File: src/rtl/aes_dec_pkg.sv
// Shared definitions for the AES decryption helpers: FSM encoding, state
// size and the inverse S-box table.
package aes_dec_pkg;

    typedef enum logic [2:0] {
        ST_IDLE  = 3'd0,
        ST_READ  = 3'd1,
        ST_RWAIT = 3'd2,
        ST_WRITE = 3'd3,
        ST_DONE  = 3'd4
    } state_t;

    localparam int STATE_BYTES = 16;

    localparam logic [7:0] INV_SBOX [256] = '{
        8'h52, 8'h09, 8'h6a, 8'hd5, 8'h30, 8'h36, 8'ha5, 8'h38, 8'hbf, 8'h40, 8'ha3, 8'h9e, 8'h81, 8'hf3, 8'hd7, 8'hfb,
        8'h7c, 8'he3, 8'h39, 8'h82, 8'h9b, 8'h2f, 8'hff, 8'h87, 8'h34, 8'h8e, 8'h43, 8'h44, 8'hc4, 8'hde, 8'he9, 8'hcb,
        8'h54, 8'h7b, 8'h94, 8'h32, 8'ha6, 8'hc2, 8'h23, 8'h3d, 8'hee, 8'h4c, 8'h95, 8'h0b, 8'h42, 8'hfa, 8'hc3, 8'h4e,
        8'h08, 8'h2e, 8'ha1, 8'h66, 8'h28, 8'hd9, 8'h24, 8'hb2, 8'h76, 8'h5b, 8'ha2, 8'h49, 8'h6d, 8'h8b, 8'hd1, 8'h25,
        8'h72, 8'hf8, 8'hf6, 8'h64, 8'h86, 8'h68, 8'h98, 8'h16, 8'hd4, 8'ha4, 8'h5c, 8'hcc, 8'h5d, 8'h65, 8'hb6, 8'h92,
        8'h6c, 8'h70, 8'h48, 8'h50, 8'hfd, 8'hed, 8'hb9, 8'hda, 8'h5e, 8'h15, 8'h46, 8'h57, 8'ha7, 8'h8d, 8'h9d, 8'h84,
        8'h90, 8'hd8, 8'hab, 8'h00, 8'h8c, 8'hbc, 8'hd3, 8'h0a, 8'hf7, 8'he4, 8'h58, 8'h05, 8'hb8, 8'hb3, 8'h45, 8'h06,
        8'hd0, 8'h2c, 8'h1e, 8'h8f, 8'hca, 8'h3f, 8'h0f, 8'h02, 8'hc1, 8'haf, 8'hbd, 8'h03, 8'h01, 8'h13, 8'h8a, 8'h6b,
        8'h3a, 8'h91, 8'h11, 8'h41, 8'h4f, 8'h67, 8'hdc, 8'hea, 8'h97, 8'hf2, 8'hcf, 8'hce, 8'hf0, 8'hb4, 8'he6, 8'h73,
        8'h96, 8'hac, 8'h74, 8'h22, 8'he7, 8'had, 8'h35, 8'h85, 8'he2, 8'hf9, 8'h37, 8'he8, 8'h1c, 8'h75, 8'hdf, 8'h6e,
        8'h47, 8'hf1, 8'h1a, 8'h71, 8'h1d, 8'h29, 8'hc5, 8'h89, 8'h6f, 8'hb7, 8'h62, 8'h0e, 8'haa, 8'h18, 8'hbe, 8'h1b,
        8'hfc, 8'h56, 8'h3e, 8'h4b, 8'hc6, 8'hd2, 8'h79, 8'h20, 8'h9a, 8'hdb, 8'hc0, 8'hfe, 8'h78, 8'hcd, 8'h5a, 8'hf4,
        8'h1f, 8'hdd, 8'ha8, 8'h33, 8'h88, 8'h07, 8'hc7, 8'h31, 8'hb1, 8'h12, 8'h10, 8'h59, 8'h27, 8'h80, 8'hec, 8'h5f,
        8'h60, 8'h51, 8'h7f, 8'ha9, 8'h19, 8'hb5, 8'h4a, 8'h0d, 8'h2d, 8'he5, 8'h7a, 8'h9f, 8'h93, 8'hc9, 8'h9c, 8'hef,
        8'ha0, 8'he0, 8'h3b, 8'h4d, 8'hae, 8'h2a, 8'hf5, 8'hb0, 8'hc8, 8'heb, 8'hbb, 8'h3c, 8'h83, 8'h53, 8'h99, 8'h61,
        8'h17, 8'h2b, 8'h04, 8'h7e, 8'hba, 8'h77, 8'hd6, 8'h26, 8'he1, 8'h69, 8'h14, 8'h63, 8'h55, 8'h21, 8'h0c, 8'h7d
    };

    // Source byte for destination r+4c after InvShiftRows: column (c-r) mod 4,
    // which 2-bit wrap-around subtraction gives for free.
    function automatic logic [3:0] src_index(input logic [3:0] dst);
        logic [1:0] r;
        logic [1:0] c;
        r = dst[1:0];
        c = dst[3:2];
        return {c - r, r};
    endfunction

endpackage

File: src/rtl/aes_inv_sbox.sv
// Combinational AES inverse S-box lookup.
module aes_inv_sbox
    import aes_dec_pkg::*;
(
    input  logic [7:0] addr_i,
    output logic [7:0] data_o
);

    assign data_o = INV_SBOX[addr_i];

endmodule

File: src/rtl/inverse_shift_row_byte_sub.sv
// In-place AES InvShiftRows + InvSubBytes over statemt[0..15]: read all 16
// bytes into a local buffer, then write back two transformed bytes per cycle.
module inverse_shift_row_byte_sub
    import aes_dec_pkg::*;
(
    input  logic        ap_clk,
    input  logic        ap_rst_n,
    input  logic        ap_start,
    output logic        ap_done,
    output logic        ap_idle,
    output logic        ap_ready,
    output logic [4:0]  statemt_address0,
    output logic        statemt_ce0,
    output logic        statemt_we0,
    output logic [31:0] statemt_d0,
    input  logic [31:0] statemt_q0,
    output logic [4:0]  statemt_address1,
    output logic        statemt_ce1,
    output logic        statemt_we1,
    output logic [31:0] statemt_d1,
    input  logic [31:0] statemt_q1,
    output logic [2:0]  dbg_state_o
);

    state_t     state_q, state_d;
    logic [2:0] k_q, k_d;
    logic       cap_valid_q;
    logic [2:0] cap_k_q;
    logic [7:0] buf_q [STATE_BYTES];

    logic [7:0] sbox_in0, sbox_in1;
    logic [7:0] sbox_out0, sbox_out1;
    logic       access, writing;
    logic       unused_hi;

    always_comb begin
        state_d = state_q;
        k_d     = k_q;
        case (state_q)
            ST_IDLE: begin
                k_d = 3'd0;
                if (ap_start) state_d = ST_READ;
            end
            ST_READ: begin
                k_d = k_q + 3'd1;
                if (k_q == 3'd7) state_d = ST_RWAIT;
            end
            ST_RWAIT: begin
                k_d     = 3'd0;
                state_d = ST_WRITE;
            end
            ST_WRITE: begin
                k_d = k_q + 3'd1;
                if (k_q == 3'd7) state_d = ST_DONE;
            end
            ST_DONE:  state_d = ST_IDLE;
            default:  state_d = ST_IDLE;
        endcase
    end

    // Read data arrives one cycle after the request, so the capture index lags k.
    always_ff @(posedge ap_clk) begin
        if (!ap_rst_n) begin
            state_q     <= ST_IDLE;
            k_q         <= 3'd0;
            cap_valid_q <= 1'b0;
            cap_k_q     <= 3'd0;
            for (int i = 0; i < STATE_BYTES; i++) buf_q[i] <= 8'h00;
        end else begin
            state_q     <= state_d;
            k_q         <= k_d;
            cap_valid_q <= (state_q == ST_READ);
            cap_k_q     <= k_q;
            if (cap_valid_q) begin
                buf_q[{cap_k_q, 1'b0}] <= statemt_q0[7:0];
                buf_q[{cap_k_q, 1'b1}] <= statemt_q1[7:0];
            end
        end
    end

    assign sbox_in0 = buf_q[src_index({k_q, 1'b0})];
    assign sbox_in1 = buf_q[src_index({k_q, 1'b1})];

    aes_inv_sbox u_sbox0 (.addr_i(sbox_in0), .data_o(sbox_out0));
    aes_inv_sbox u_sbox1 (.addr_i(sbox_in1), .data_o(sbox_out1));

    // Gating with the reset input stops RAM traffic in the very cycle reset is seen.
    assign access  = ap_rst_n && (state_q == ST_READ || state_q == ST_WRITE);
    assign writing = ap_rst_n && (state_q == ST_WRITE);

    assign statemt_ce0      = access;
    assign statemt_ce1      = access;
    assign statemt_we0      = writing;
    assign statemt_we1      = writing;
    assign statemt_address0 = {1'b0, k_q, 1'b0};
    assign statemt_address1 = {1'b0, k_q, 1'b1};
    assign statemt_d0       = {24'h000000, sbox_out0};
    assign statemt_d1       = {24'h000000, sbox_out1};

    assign ap_done     = (state_q == ST_DONE);
    assign ap_ready    = ap_done;
    assign ap_idle     = (state_q == ST_IDLE);
    assign dbg_state_o = state_q;

    assign unused_hi = ^{statemt_q0[31:8], statemt_q1[31:8]};

endmodule

File: config.mk
export PLATFORM = asap7
export DESIGN_NAME = inverse_shift_row_byte_sub
export DESIGN_NICKNAME = d
export VERILOG_FILES = /design/src/rtl/aes_dec_pkg.sv /design/src/rtl/aes_inv_sbox.sv /design/src/rtl/inverse_shift_row_byte_sub.sv
export SDC_FILE = /design/constraint.sdc
export NUM_CORES = 1
export LEC_CHECK = 0
export BUFFER_PORTS_ARGS = -buffer_cell BUFx2_ASAP7_75t_R
export CELL_PAD_IN_SITES_DETAIL_PLACEMENT = 0
export CELL_PAD_IN_SITES_GLOBAL_PLACEMENT = 2
export CORE_MARGIN = 2.5
export CORE_UTILIZATION = 38
export CORNER = TC
export DETAILED_ROUTE_END_ITERATION = 7
export GPL_TIMING_DRIVEN = 0
export PLACE_DENSITY_LB_ADDON = 0.1
export RECOVER_POWER = 50
export SLEW_MARGIN = 10
export SYNTH_ARGS = -nofsm -noshare
export SYNTH_HDL_FRONTEND = slang
export SYNTH_SLANG_ARGS = --single-unit
File: constraint.sdc
# times in ps, capacitances in fF
create_clock -name ap_clk -period 720 [get_ports ap_clk]
set_input_delay 36 -clock ap_clk [delete_from_list [all_inputs] [get_ports ap_clk]]
set_output_delay 36 -clock ap_clk [all_outputs]
set_load 0.5 [all_outputs]
File: asap7_excerpts/config.mk
# Some lines of asap7/config.mk
# A value set with ?= is a default, which the design's own settings replace.
export DONT_USE_CELLS          = *x1p*_ASAP7* *xp*_ASAP7*
export DONT_USE_CELLS          += SDF* ICG*
export MIN_ROUTING_LAYER       ?= M2
export MIN_CLK_ROUTING_LAYER   ?= M4
export MAX_ROUTING_LAYER       ?= M7
File: asap7_excerpts/tech.lef
# Some lines of asap7/lef/asap7_tech_1x_201209.lef
LAYER M1
  TYPE ROUTING ;
  DIRECTION VERTICAL ;
  PITCH 0.036 ;
  WIDTH 0.018 ;
END M1
LAYER M2
  TYPE ROUTING ;
  DIRECTION HORIZONTAL ;
  WIDTH 0.018 ;
  PITCH 0.045 0.036 ;
END M2
LAYER M3
  TYPE ROUTING ;
  DIRECTION VERTICAL ;
  PITCH 0.036 ;
  WIDTH 0.018 ;
END M3
LAYER M4
  TYPE ROUTING ;
  DIRECTION HORIZONTAL ;
  PITCH 0.048 ;
  WIDTH 0.024 ;
END M4
LAYER M5
  TYPE ROUTING ;
  DIRECTION VERTICAL ;
  PITCH 0.048 ;
  WIDTH 0.024 ;
END M5
LAYER M6
  TYPE ROUTING ;
  DIRECTION HORIZONTAL ;
  PITCH 0.064 ;
  WIDTH 0.032 ;
END M6
LAYER M7
  TYPE ROUTING ;
  DIRECTION VERTICAL ;
  PITCH 0.064 ;
  WIDTH 0.032 ;
  TYPE ROUTING ;
  DIRECTION VERTICAL ;
END M7
# Some lines of asap7/lef/asap7sc7p5t_28_R_1x_220121a.lef
SITE asap7sc7p5t
  CLASS CORE ;
  SIZE 0.054 BY 0.270 ;
END asap7sc7p5t
File: asap7_excerpts/setRC.tcl
# Some lines of asap7/setRC.tcl
# Resistance in kohm and capacitance in fF, per um of wire. Final timing uses extracted values instead.
set_layer_rc -layer M2 -resistance 4.62311E-02 -capacitance 1.84542E-01
set_layer_rc -layer M3 -resistance 3.63251E-02 -capacitance 1.53955E-01
set_layer_rc -layer M4 -resistance 2.03083E-02 -capacitance 1.89434E-01
set_layer_rc -layer M5 -resistance 1.93005E-02 -capacitance 1.71593E-01
set_layer_rc -layer M6 -resistance 1.18619E-02 -capacitance 1.76146E-01
set_layer_rc -layer M7 -resistance 1.25311E-02 -capacitance 1.47030E-01
set_wire_rc -signal -resistance 3.23151E-02 -capacitance 1.73323E-01
set_wire_rc -clock -resistance 5.13971E-02 -capacitance 1.44549E-01
File: asap7_excerpts/cells.lib
/* Excerpt of the cell library that the flow read, with its values unchanged. It holds, for a
   selection of cell families, the type with the most instances after synthesis (run 1). Some cells
   of the worst setup path after synthesis (run 1) are included. Delay tables are given for some
   arcs of that path. Units and nominal conditions, the same in each file, are given once. Other
   cells, attributes and tables are omitted. */
/* asap7/lib/NLDM/asap7sc7p5t_AO_RVT_TT_nldm_211120.lib.gz */
library (asap7sc7p5t_AO_RVT_TT_nldm_211120) {
  delay_model : table_lookup;
  capacitive_load_unit (1,ff);
  leakage_power_unit : "1pW";
  time_unit : "1ps";
  voltage_unit : "1V";
  nom_temperature : 25;
  nom_voltage : 0.7;
  operating_conditions (PVT_0P7V_25C) {
    process : 1;
    temperature : 25;
    voltage : 0.7;
  }
  lu_table_template (delay_template_7x7_x1) {
    variable_1 : input_net_transition;
    variable_2 : total_output_net_capacitance;
  }
  cell (AO21x1_ASAP7_75t_R) {
    area : 0.08748;
    leakage_power () {
      value : 121.333;
    }
    pin (Y) {
      direction : output;
      function : "(A1 * A2) + (B)";
      timing () {
        related_pin : "A1";
        timing_sense : positive_unate;
        timing_type : combinational;
        cell_fall (delay_template_7x7_x1) {
          index_1 ("5, 10, 20, 40, 80, 160, 320");
          index_2 ("0.72, 1.44, 2.88, 5.76, 11.52, 23.04, 46.08");
          values ( \
            "19.7031, 22.7409, 27.9998, 37.6705, 56.4655, 93.8288, 168.438", \
            "21.1685, 24.2102, 29.479, 39.152, 57.9507, 95.3155, 169.927", \
            "24.4273, 27.4572, 32.7291, 42.4191, 61.2048, 98.5724, 173.187", \
            "29.9196, 33.0527, 38.3962, 48.1216, 66.9248, 104.294, 178.916", \
            "37.4254, 40.6912, 46.1233, 55.9614, 74.99, 112.415, 187.007", \
            "47.9508, 51.4268, 57.055, 66.9553, 86.0345, 123.617, 198.318", \
            "62.997, 66.9094, 72.9047, 83.1086, 101.932, 139.464, 214.216" \
          );
        }
      }
    }
    pin (A1) {
      direction : input;
      capacitance : 0.556025;
    }
    pin (A2) {
      direction : input;
      capacitance : 0.57002;
    }
    pin (B) {
      direction : input;
      capacitance : 0.570737;
    }
  }
}
/* asap7/lib/NLDM/asap7sc7p5t_INVBUF_RVT_TT_nldm_220122.lib.gz */
library (asap7sc7p5t_INVBUF_RVT_TT_nldm_211120) {
  lu_table_template (delay_template_7x7_x1) {
    variable_1 : input_net_transition;
    variable_2 : total_output_net_capacitance;
  }
  cell (BUFx2_ASAP7_75t_R) {
    area : 0.0729;
    leakage_power () {
      value : 136.426;
    }
    pin (Y) {
      direction : output;
      function : "A";
      timing () {
        related_pin : "A";
        timing_sense : positive_unate;
        timing_type : combinational;
        cell_rise (delay_template_7x7_x1) {
          index_1 ("5, 10, 20, 40, 80, 160, 320");
          index_2 ("1.44, 2.88, 5.76, 11.52, 23.04, 46.08, 92.16");
          values ( \
            "17.1391, 20.4947, 26.5415, 38.1179, 60.9729, 106.576, 197.685", \
            "18.9382, 22.2233, 28.3809, 39.8884, 62.7182, 108.327, 199.436", \
            "22.2077, 25.515, 31.5351, 43.0399, 65.9169, 111.526, 202.637", \
            "27.6291, 31.04, 37.1229, 48.6769, 71.4952, 117.088, 208.215", \
            "34.9755, 38.488, 44.615, 56.2311, 79.1033, 124.755, 215.846", \
            "44.65, 48.4698, 54.6971, 66.3408, 89.2373, 135.164, 226.117", \
            "56.8816, 61.3067, 67.9985, 79.7046, 102.412, 148.057, 239.265" \
          );
        }
      }
    }
    pin (A) {
      direction : input;
      capacitance : 0.534279;
    }
  }
  cell (INVx1_ASAP7_75t_R) {
    area : 0.04374;
    leakage_power () {
      value : 51.1588;
    }
    pin (Y) {
      direction : output;
      function : "!A";
    }
    pin (A) {
      direction : input;
      capacitance : 0.619928;
    }
  }
}
/* asap7/lib/NLDM/asap7sc7p5t_SIMPLE_RVT_TT_nldm_211120.lib.gz */
library (asap7sc7p5t_SIMPLE_RVT_TT_nldm_211120) {
  lu_table_template (delay_template_7x7_x1) {
    variable_1 : input_net_transition;
    variable_2 : total_output_net_capacitance;
  }
  cell (AND3x1_ASAP7_75t_R) {
    area : 0.08748;
    leakage_power () {
      value : 100.76;
    }
    pin (Y) {
      direction : output;
      function : "(A * B * C)";
    }
    pin (A) {
      direction : input;
      capacitance : 0.589755;
    }
    pin (B) {
      direction : input;
      capacitance : 0.553015;
    }
    pin (C) {
      direction : input;
      capacitance : 0.55229;
    }
  }
  cell (OR4x1_ASAP7_75t_R) {
    area : 0.10206;
    pin (Y) {
      direction : output;
      function : "(A) + (B) + (C) + (D)";
      timing () {
        related_pin : "C";
        timing_sense : positive_unate;
        timing_type : combinational;
        cell_fall (delay_template_7x7_x1) {
          index_1 ("5, 10, 20, 40, 80, 160, 320");
          index_2 ("0.72, 1.44, 2.88, 5.76, 11.52, 23.04, 46.08");
          values ( \
            "35.9731, 40.037, 46.6531, 57.6871, 77.3839, 115.103, 189.812", \
            "37.0221, 41.0928, 47.6996, 58.7343, 78.4318, 116.153, 190.878", \
            "39.0437, 43.1296, 49.7185, 60.7637, 80.4681, 118.192, 192.902", \
            "42.902, 46.9748, 53.553, 64.5761, 84.3151, 121.999, 196.723", \
            "48.9047, 53.1594, 59.9944, 71.2785, 91.1183, 128.847, 203.599", \
            "57.799, 62.252, 69.3914, 80.9664, 101.113, 139.253, 214.079", \
            "72.4638, 77.395, 85.0351, 97.0847, 117.632, 155.857, 231.049" \
          );
        }
      }
    }
    pin (A) {
      direction : input;
      capacitance : 0.596175;
    }
    pin (B) {
      direction : input;
      capacitance : 0.551855;
    }
    pin (C) {
      direction : input;
      capacitance : 0.547777;
    }
    pin (D) {
      direction : input;
      capacitance : 0.567232;
    }
  }
}
# Use of the excerpt's cells after synthesis (run 1)
[synth_cell_usage]
columns = ["cell_type", "n", "area_um2"]
rows = [
  ["AO21x1", 340, 29.743],
  ["BUFx2", 245, 17.860],
  ["AND3x1", 200, 17.496],
  ["INVx1", 149, 6.517],
  ["OR4x1", 32, 3.266],
  ["types not in the excerpt (42)", 980, 132.488],
  ["all cells", 1946, 207.371],
]

# Slew, load and delay along the worst setup path after synthesis (run 1)
# OpenSTA, ideal clock, no wires.
[synth_path_start]
path_kind = "reg-to-output"
launch_clock_arrival_ps = 0.0
[synth_path_arcs]
columns = ["cell_type", "arc", "edge_in_out", "input_transition_ps", "output_load_fF", "arc_delay_ps", "t_out_ps"]
rows = [
  ["DFFHQNx1", "CLK -> QN", "rise -> rise", 0.0, 3.37, 60.2, 60.2],
  ["INVx2", "A -> Y", "rise -> fall", 41.2, 4.82, 22.2, 82.4],
  ["AND2x2", "A -> Y", "fall -> fall", 25.0, 3.63, 31.6, 114.0],
  ["AO221x1", "A2 -> Y", "fall -> fall", 17.5, 0.55, 31.5, 145.5],
  ["AO21x1", "A1 -> Y", "fall -> fall", 11.4, 0.53, 20.8, 166.4],
  ["BUFx2", "A -> Y", "fall -> fall", 8.7, 4.70, 26.1, 192.5],
  ["INVx1", "A -> Y", "fall -> rise", 20.2, 1.07, 13.4, 205.9],
  ["BUFx2", "A -> Y", "rise -> rise", 15.2, 6.54, 31.6, 237.5],
  ["BUFx2", "A -> Y", "rise -> rise", 32.3, 5.42, 34.3, 271.8],
  ["BUFx2", "A -> Y", "rise -> rise", 27.8, 8.63, 39.5, 311.2],
  ["FAx1", "A -> SN", "rise -> fall", 41.5, 0.94, 51.7, 363.0],
  ["AO22x1", "A1 -> Y", "fall -> fall", 33.6, 0.58, 32.0, 395.0],
  ["OA21x2", "A2 -> Y", "fall -> fall", 10.7, 0.40, 22.8, 417.8],
  ["AO32x1", "B2 -> Y", "fall -> fall", 7.9, 0.53, 28.6, 446.4],
  ["AND2x2", "B -> Y", "fall -> fall", 10.7, 0.55, 19.0, 465.4],
  ["OR4x1", "C -> Y", "fall -> fall", 7.2, 0.50, 35.2, 500.6],
]
[synth_path_end]
arrival_time_ps = 500.6
t_required_ps = 684.0
setup_slack_ps = 183.4

==> out/qor.txt, run 1 <==
Status -> complete, no violations
Longest Clk Path Bufs -> 2
Critical Path RT -> 684 ps
Detailed Route Iter0 Violations -> 743
Least-Margin Pin Slew -> 106 ps
Crit path kind -> reg -> out
Slew Limit Fails -> 0
Final period utilization -> 98.8%
Clock root buffer master -> BUFx8
Average cell area after synthesis -> 0.107 µm²
Wirelength per Cell -> 3.84 µm
Register area -> 40.3 µm²
Flop-to-flop setup slack -> 429 ps
Setup Skew -> 6.58 ps
Critical Path Fanout Max -> 10
Area share of the largest cell type after synthesis -> 19.4%
Via count -> 21400
Worst min path class -> in -> reg
CTS tree -> done
TritonCTS Buffers -> 17
Fin. Hold Viols -> 0
Initial Utilization -> 38.8%
Avg Vias per Cell -> 9.47
Leakage dissipation -> 240 nW
Fillcell total -> 2869
Crit start category -> flop
Sequential area share after synthesis -> 19.4%
Number of H-tree levels -> 4
Top_reg_cell synth -> DFFHQNx1
Largest cells by area after synthesis -> DFFHQNx1 (19%), AO21x1 (14%), BUFx2 (8.6%)
Synthesis-stage register bit count -> 138
Share of cells above drive strength 1 -> 34.1%
Asr flop ratio synth -> 0%
Antenna cells -> 0
Die Area -> 804 µm²
Worst Reg-to-Reg Cells -> 7
CP endpoint kind -> primary output
Ports -> 151
P&R area growth vs syn -> 9.43%
Post-DRT Antenna Nets -> 0
Synth cell types -> 47
Final standard cell area without fillers -> 227 µm²
Max VDD drop -> 1.73 mV
Area leader, netlist -> DFFHQNx1
RSZ-0062 raised after global routing -> no
Global-route wire length before repair -> 12100 µm
Fin cells -> 2262
PwrDens -> 3890 nW/µm²
Synthesized area -> 207 µm²
Setup violators final -> 0
Worst-path clk slew -> 13 ps
Worst setup endpoint -> statemt_d0[1]
Worst-skew pair later-pin latency -> 80 ps
Ys Warns -> 1
GRT Util Overall -> 12.4%
Clock sinks -> 138
Worst slew margin -> 67.0%
Fin nets -> 2148
Final total power -> 882 µW
Core area -> 534 µm²
Routability cong. -> 0.703
CP startpoint -> k_q[2]$_SDFFE_PN0P_
Die width -> 28.4 µm
Routed wire length -> 8690 µm
Buffers on Ports -> 50
Setup TNS -> 0 ps
Gr ovfl total -> 0
Inst Count DP -> 2216
Post-DP Area -> 218 µm²
Fmax -> 1410 MHz
Row cnt -> 85
Area of the multi-input gates -> 140 µm²
Mapped Cells -> 1946
1st-pass router iterations -> 5
DP Wirelength -> 6250 µm
Crit path DAT -> 675 ps
Pin count of the biggest net entering global routing -> 21
MaxCap Viol Count -> 0
Post-route DRC -> 0
R2r endpoint -> buf_q[0][5]$_SDFFCE_PN0P_
Crit path time final -> 711 ps
Die H -> 28.4 µm
Vias in the first global route -> 18100
R2R Path Start -> cap_valid_q$_SDFF_PN0_
kinds of logic (layout without fill, tap and decap cells):
logic type	count (synthesis)	in the layout	share of synthesized area (%)
other cells	2	52	0.0422
buf+inv	419	515	12.9
simple gates	609	609	26.4
compound gates	763	763	40.0
xor+xnor	10	10	0.787
fa+ha+maj	5	5	0.387
flops	138	138	19.4
layout make-up:
type,count,area share [%]
Buffer,266,8.87
Clock buffer,24,3.08
Clock inverter,8,0.257
Inverter,150,2.91
Multi-Input combinational cell,1387,61.8
Sequential cell,138,17.7
Tap cell,170,2.18
Tie cell,52,1.00
Timing Repair Buffer,67,2.16
cell usage after synthesis, types with 4 or more instances:
library cell,number
AO21x1,340
BUFx2,245
AND3x1,200
INVx1,149
DFFHQNx1,138
AND2x2,116
OR3x1,95
NAND2x1,94
OA211x2,92
OA21x2,80
AO221x1,69
AO32x1,67
OR4x1,32
AND4x1,26
AOI21x1,21
BUFx3,19
OAI21x1,19
OAI22x1,16
OR2x2,16
AOI22x1,15
NOR2x1,14
AO22x1,10
AO222x2,8
AOI211x1,8
OA22x2,7
XNOR2x2,7
AND5x1,5
AND2x4,4
BUFx6f,4
cells in the final DEF (no fill, tap or decap), drive strengths merged, types with 16 or more instances in the layout:
master,instances
BUF,357
AO21,340
AND3,200
INV,158
DFFHQN,138
AND2,120
NAND2,97
OR3,95
OA211,92
OA21,80
AO221,69
AO32,67
TIELO,51
OR4,33
AND4,26
AOI21,21
OAI21,19
OR2,16
OAI22,16
flip-flops by register name (all words and copies together) (netlist names):
register,count
cap_k_q,3
buf_q,128
cap_valid_q,1
k_q,3
dbg_state_o,3
through the flow:
step / util (%) / worst slack (ps) / hold WS [ps]
2_1_floorplan: - / 183 / 44.2
3_5_place_dp: 40.8 / 26.5 / 72.9
4_1_cts: 42.5 / 14.0 / 4.37
5_1_grt: 42.5 / 0.310 / 4.95
6_report: 42.5 / 8.63 / 8.61
3_3_place_gp: 40.8 / 29.4 / 74.0
worst min path at each step:
stage	from	to	slack, ps	cells past startpoint
3_5_place_dp	dbg_state_o[1]$_SDFFE_PN0P_	cap_valid_q$_SDFF_PN0_	73	1
3_3_place_gp	statemt_q1[7]	buf_q[13][7]$_SDFFCE_PN0P_	74	2
6_report	statemt_q0[1]	buf_q[2][1]$_SDFFCE_PN0P_	9	3
5_1_grt	statemt_q0[3]	buf_q[6][3]$_SDFFCE_PN0P_	5	3
2_1_floorplan	statemt_q0[0]	buf_q[0][0]$_SDFFCE_PN0P_	44	1
4_1_cts	statemt_q0[3]	buf_q[14][3]$_SDFFCE_PN0P_	4	3
routing by layer:
layer  share of wire (%)  routed length, µm  vias up  GRT usage [%]
M4                    17               1470      407           5.70
M5                   4.9                423        4           3.66
M6                     0                  0        0              0
M7                     0                  0        -              0
M3                    46               4020     2525           24.7
M2                    32               2780    11200           26.1
M1                     -                  -     7301              -
where the power goes:
group	internal, mW	switching [mW]	total, mW
Sequential	0.232	0.00130	0.233
Clock	0.209	0.109	0.318
Combinational	0.148	0.183	0.331
Total	0.589	0.293	0.882
what timing repair did:
item | 4_1_cts | 5_1_grt
hold buffers | 16 | 0
pin swaps | 1 | 1
endpoints found under the setup margin | 3 | 2
gates resized for setup | 7 | 3
setup buffers | 0 | 1
hold endpoints to repair | 128 | 0
critical path: stages (launching register included):
cell      delay (ps)
DFFHQNx1          65
BUFx6f            32
NAND2x2           33
BUFx6f            34
OAI22x1           21
AOI21x1           43
BUFx2             52
BUFx2             48
FAx1              50
BUFx3             26
AO22x1            27
OA21x2            24
AO32x1            33
AND2x2            21
OR4x1             46
BUFx2             25
Power figures use the tool's default switching activity.
==> run 2, diff against run 1 <==
- CAP_MARGIN: not set -> 25
- SYNTH_HIERARCHICAL: not set -> 1
- SYNTH_MINIMUM_KEEP_SIZE: not set -> 0
==> out/qor.txt, run 2 <==
Share of cells above drive strength 1 -> 41.6%
Worst-path clk slew -> 12 ps
Synth cell types -> 52
Final period utilization -> 94.0%
Most numerous cell in the Yosys netlist -> AO21x1
Wire length on M2 -> 2880 µm
Worst slew margin -> 62.2%
M3 Routed Length -> 4070 µm
Vias in the first global route -> 18300
R2R Path Start -> cap_valid_q$_SDFF_PN0_
Reg with most FFs -> buf_q
Hold_sp -> statemt_q1[1]
DP Wirelength -> 6300 µm
Crit start category -> flop
Post-synth top cells -> AO21x1 (250), BUFx2 (204), AND3x1 (180), INVx1 (151), DFFHQNx1 (138)
Flop-to-flop setup slack -> 443 ps
Leakage dissipation -> 241 nW
Clock root buffer master -> BUFx8
Wirelength per Cell -> 3.77 µm
Worst-skew pair later-pin latency -> 79 ps
Most frequent cells in the layout -> BUFx2 (281), AO21x1 (250), AND3x1 (180), INVx1 (152), DFFHQNx1 (138)
Sequential area share after synthesis -> 18.5%
Status -> complete, no violations
Post-DRT Antenna Nets -> 0
Routability cong. -> 0.703
Gr ovfl total -> 0
Top_reg_cell synth -> DFFHQNx1
Number of H-tree levels -> 4
CTS tree -> done
Row cnt -> 87
Global-route wire length before repair -> 12100 µm
Area share of the largest cell type after synthesis -> 18.5%
Fin. Hold Viols -> 0
M4 Wirelength -> 1340 µm
Ys Warns -> 34
R2r endpoint -> buf_q[9][1]$_SDFFCE_PN0P_
Die width -> 28.9 µm
Antenna cells -> 0
Setup TNS -> 0 ps
P&R area growth vs syn -> 8.84%
Die H -> 28.9 µm
PwrDens -> 4570 nW/µm²
Asr flop ratio synth -> 0%
CP startpoint -> k_q[1]$_SDFFE_PN0P_
Crit path kind -> reg -> out
Synthesized area -> 218 µm²
Pin count of the biggest net entering global routing -> 17
Commonest non-fill, non-tap cell in the layout -> BUFx2
Initial Utilization -> 38.8%
Largest cells by area after synthesis -> DFFHQNx1 (18%), AO21x1 (10%), AND3x1 (7.2%)
Synthesis-stage register bit count -> 138
TritonCTS Buffers -> 17
Clock sinks -> 138
Core area -> 561 µm²
Ports -> 151
Setup Skew -> 6.30 ps
Fillcell total -> 3012
Detailed Route Iter0 Violations -> 689
Longest Clk Path Bufs -> 2
GRT Util Overall -> 11.9%
Worst min path class -> in -> reg
Buffers on Ports -> 50
Routed wire length -> 8740 µm
Die Area -> 837 µm²
Least-Margin Pin Slew -> 121 ps
CP endpoint kind -> primary output
Critical Path RT -> 684 ps
1st-pass router iterations -> 4
Crit path time final -> 677 ps
Critical Path Fanout Max -> 11
Cts repair resizes -> 0
Avg Vias per Cell -> 9.32
Max VDD drop -> 2.30 mV
Core Util, Final -> 42.3%
Worst Reg-to-Reg Cells -> 5
Max reg flops -> 128
RSZ-0062 raised after global routing -> no
Post-route DRC -> 0
Slew Limit Fails -> 0
MaxCap Viol Count -> 0
Hold buffers post-CTS -> 16
Crit path DAT -> 641 ps
Worst setup endpoint -> statemt_d1[4]
Via count -> 21600
Area leader, netlist -> DFFHQNx1
Mapped Cells -> 1997
Setup violators final -> 0
Average cell area after synthesis -> 0.109 µm²
Fmax -> 1480 MHz
Fin nets -> 2199
Total setup buffers inserted after CTS -> 0
## run 2: changes by cell type after synthesis, moves of 29 or more
cell,before,now
OA211x2,92,121
OR3x1,95,56
AO21x1,340,250
BUFx2,245,204
AO21x2,0,48
OA21x2,80,131
NOR2x1,14,51
AO32x1,67,31
## run 2: logic make-up after synthesis
kind of cell | after synthesis | share of synthesized area (%)
adder cells (fa/ha/maj) | 5 | 0.301
flip-flops | 138 | 18.5
other | 2 | 0.0402
AND/OR/NAND/NOR | 613 | 25.2
AO/OA/AOI/OAI | 793 | 41.2
buffers and inverters | 428 | 13.4
XOR/XNOR | 18 | 1.33
## run 2: worst min-delay path by stage
stage,to,slack [ps],cells past startpoint
3_3_place_gp,cap_valid_q$_SDFF_PN0_,69,1
6_report,buf_q[5][1]$_SDFFCE_PN0P_,7,3
4_1_cts,buf_q[3][7]$_SDFFCE_PN0P_,5,3
2_1_floorplan,buf_q[0][7]$_SDFFCE_PN0P_,44,1
5_1_grt,buf_q[5][1]$_SDFFCE_PN0P_,7,3
3_5_place_dp,cap_valid_q$_SDFF_PN0_,69,1
## run 2: routing by layer
layer  global-route usage (%)  up-vias
M4                       5.05      417
M5                       3.58       22
M3                       23.8     2339
M7                          0        -
M2                       25.6    11400
M6                          0        2
M1                          -     7406
## run 2: cell type report
class	instances	area (µm²)	share of cell area (%)
multi-input combinational	1429	148	62.5
tie	52	2.27	0.960
tap	174	5.07	2.14
buffer	271	22.1	9.32
clock buffer	30	7.26	3.06
inverter	157	6.97	2.94
sequential	138	40.2	17.0
timing repair buffer	66	4.81	2.03
clock inverter	2	0.146	0.0615
## run 2: report_power, final
group | internal (mW) | switching, mW | leakage [nW]
clock | 0.207 | 0.103 | 11.2
sequential | 0.232 | 0.00133 | 30.2
combinational | 0.240 | 0.299 | 199
## run 2: per-stage QoR
step / power [mW] / hold slack, ps / setup WS [ps] / cell area [µm²] / instances
detailed placement: 0.760 / 69.2 / 150 / 229 / 2271
global placement: 0.766 / 69.3 / 144 / 229 / 2271
finish: 1.08 / 6.55 / 43.0 / 237 / 2319
global route: 1.10 / 6.66 / 30.8 / 237 / 2319
floorplan: 0.651 / 44.2 / 254 / 220 / 2047
CTS: 1.07 / 5.38 / 61.0 / 237 / 2319
## run 2: critical path, stage by stage (launching register included)
cell and delay [ps]:
DFFHQNx1 47, BUFx2 30, INVx1 61, XNOR2x2 66, OR3x1 34, OA21x2 20
BUFx6f 22, INVx2 16, BUFx2 41, NAND2x1 40, OA211x2 43, OA211x2 33
OR4x1 45, OA221x2 31, BUFx2 19
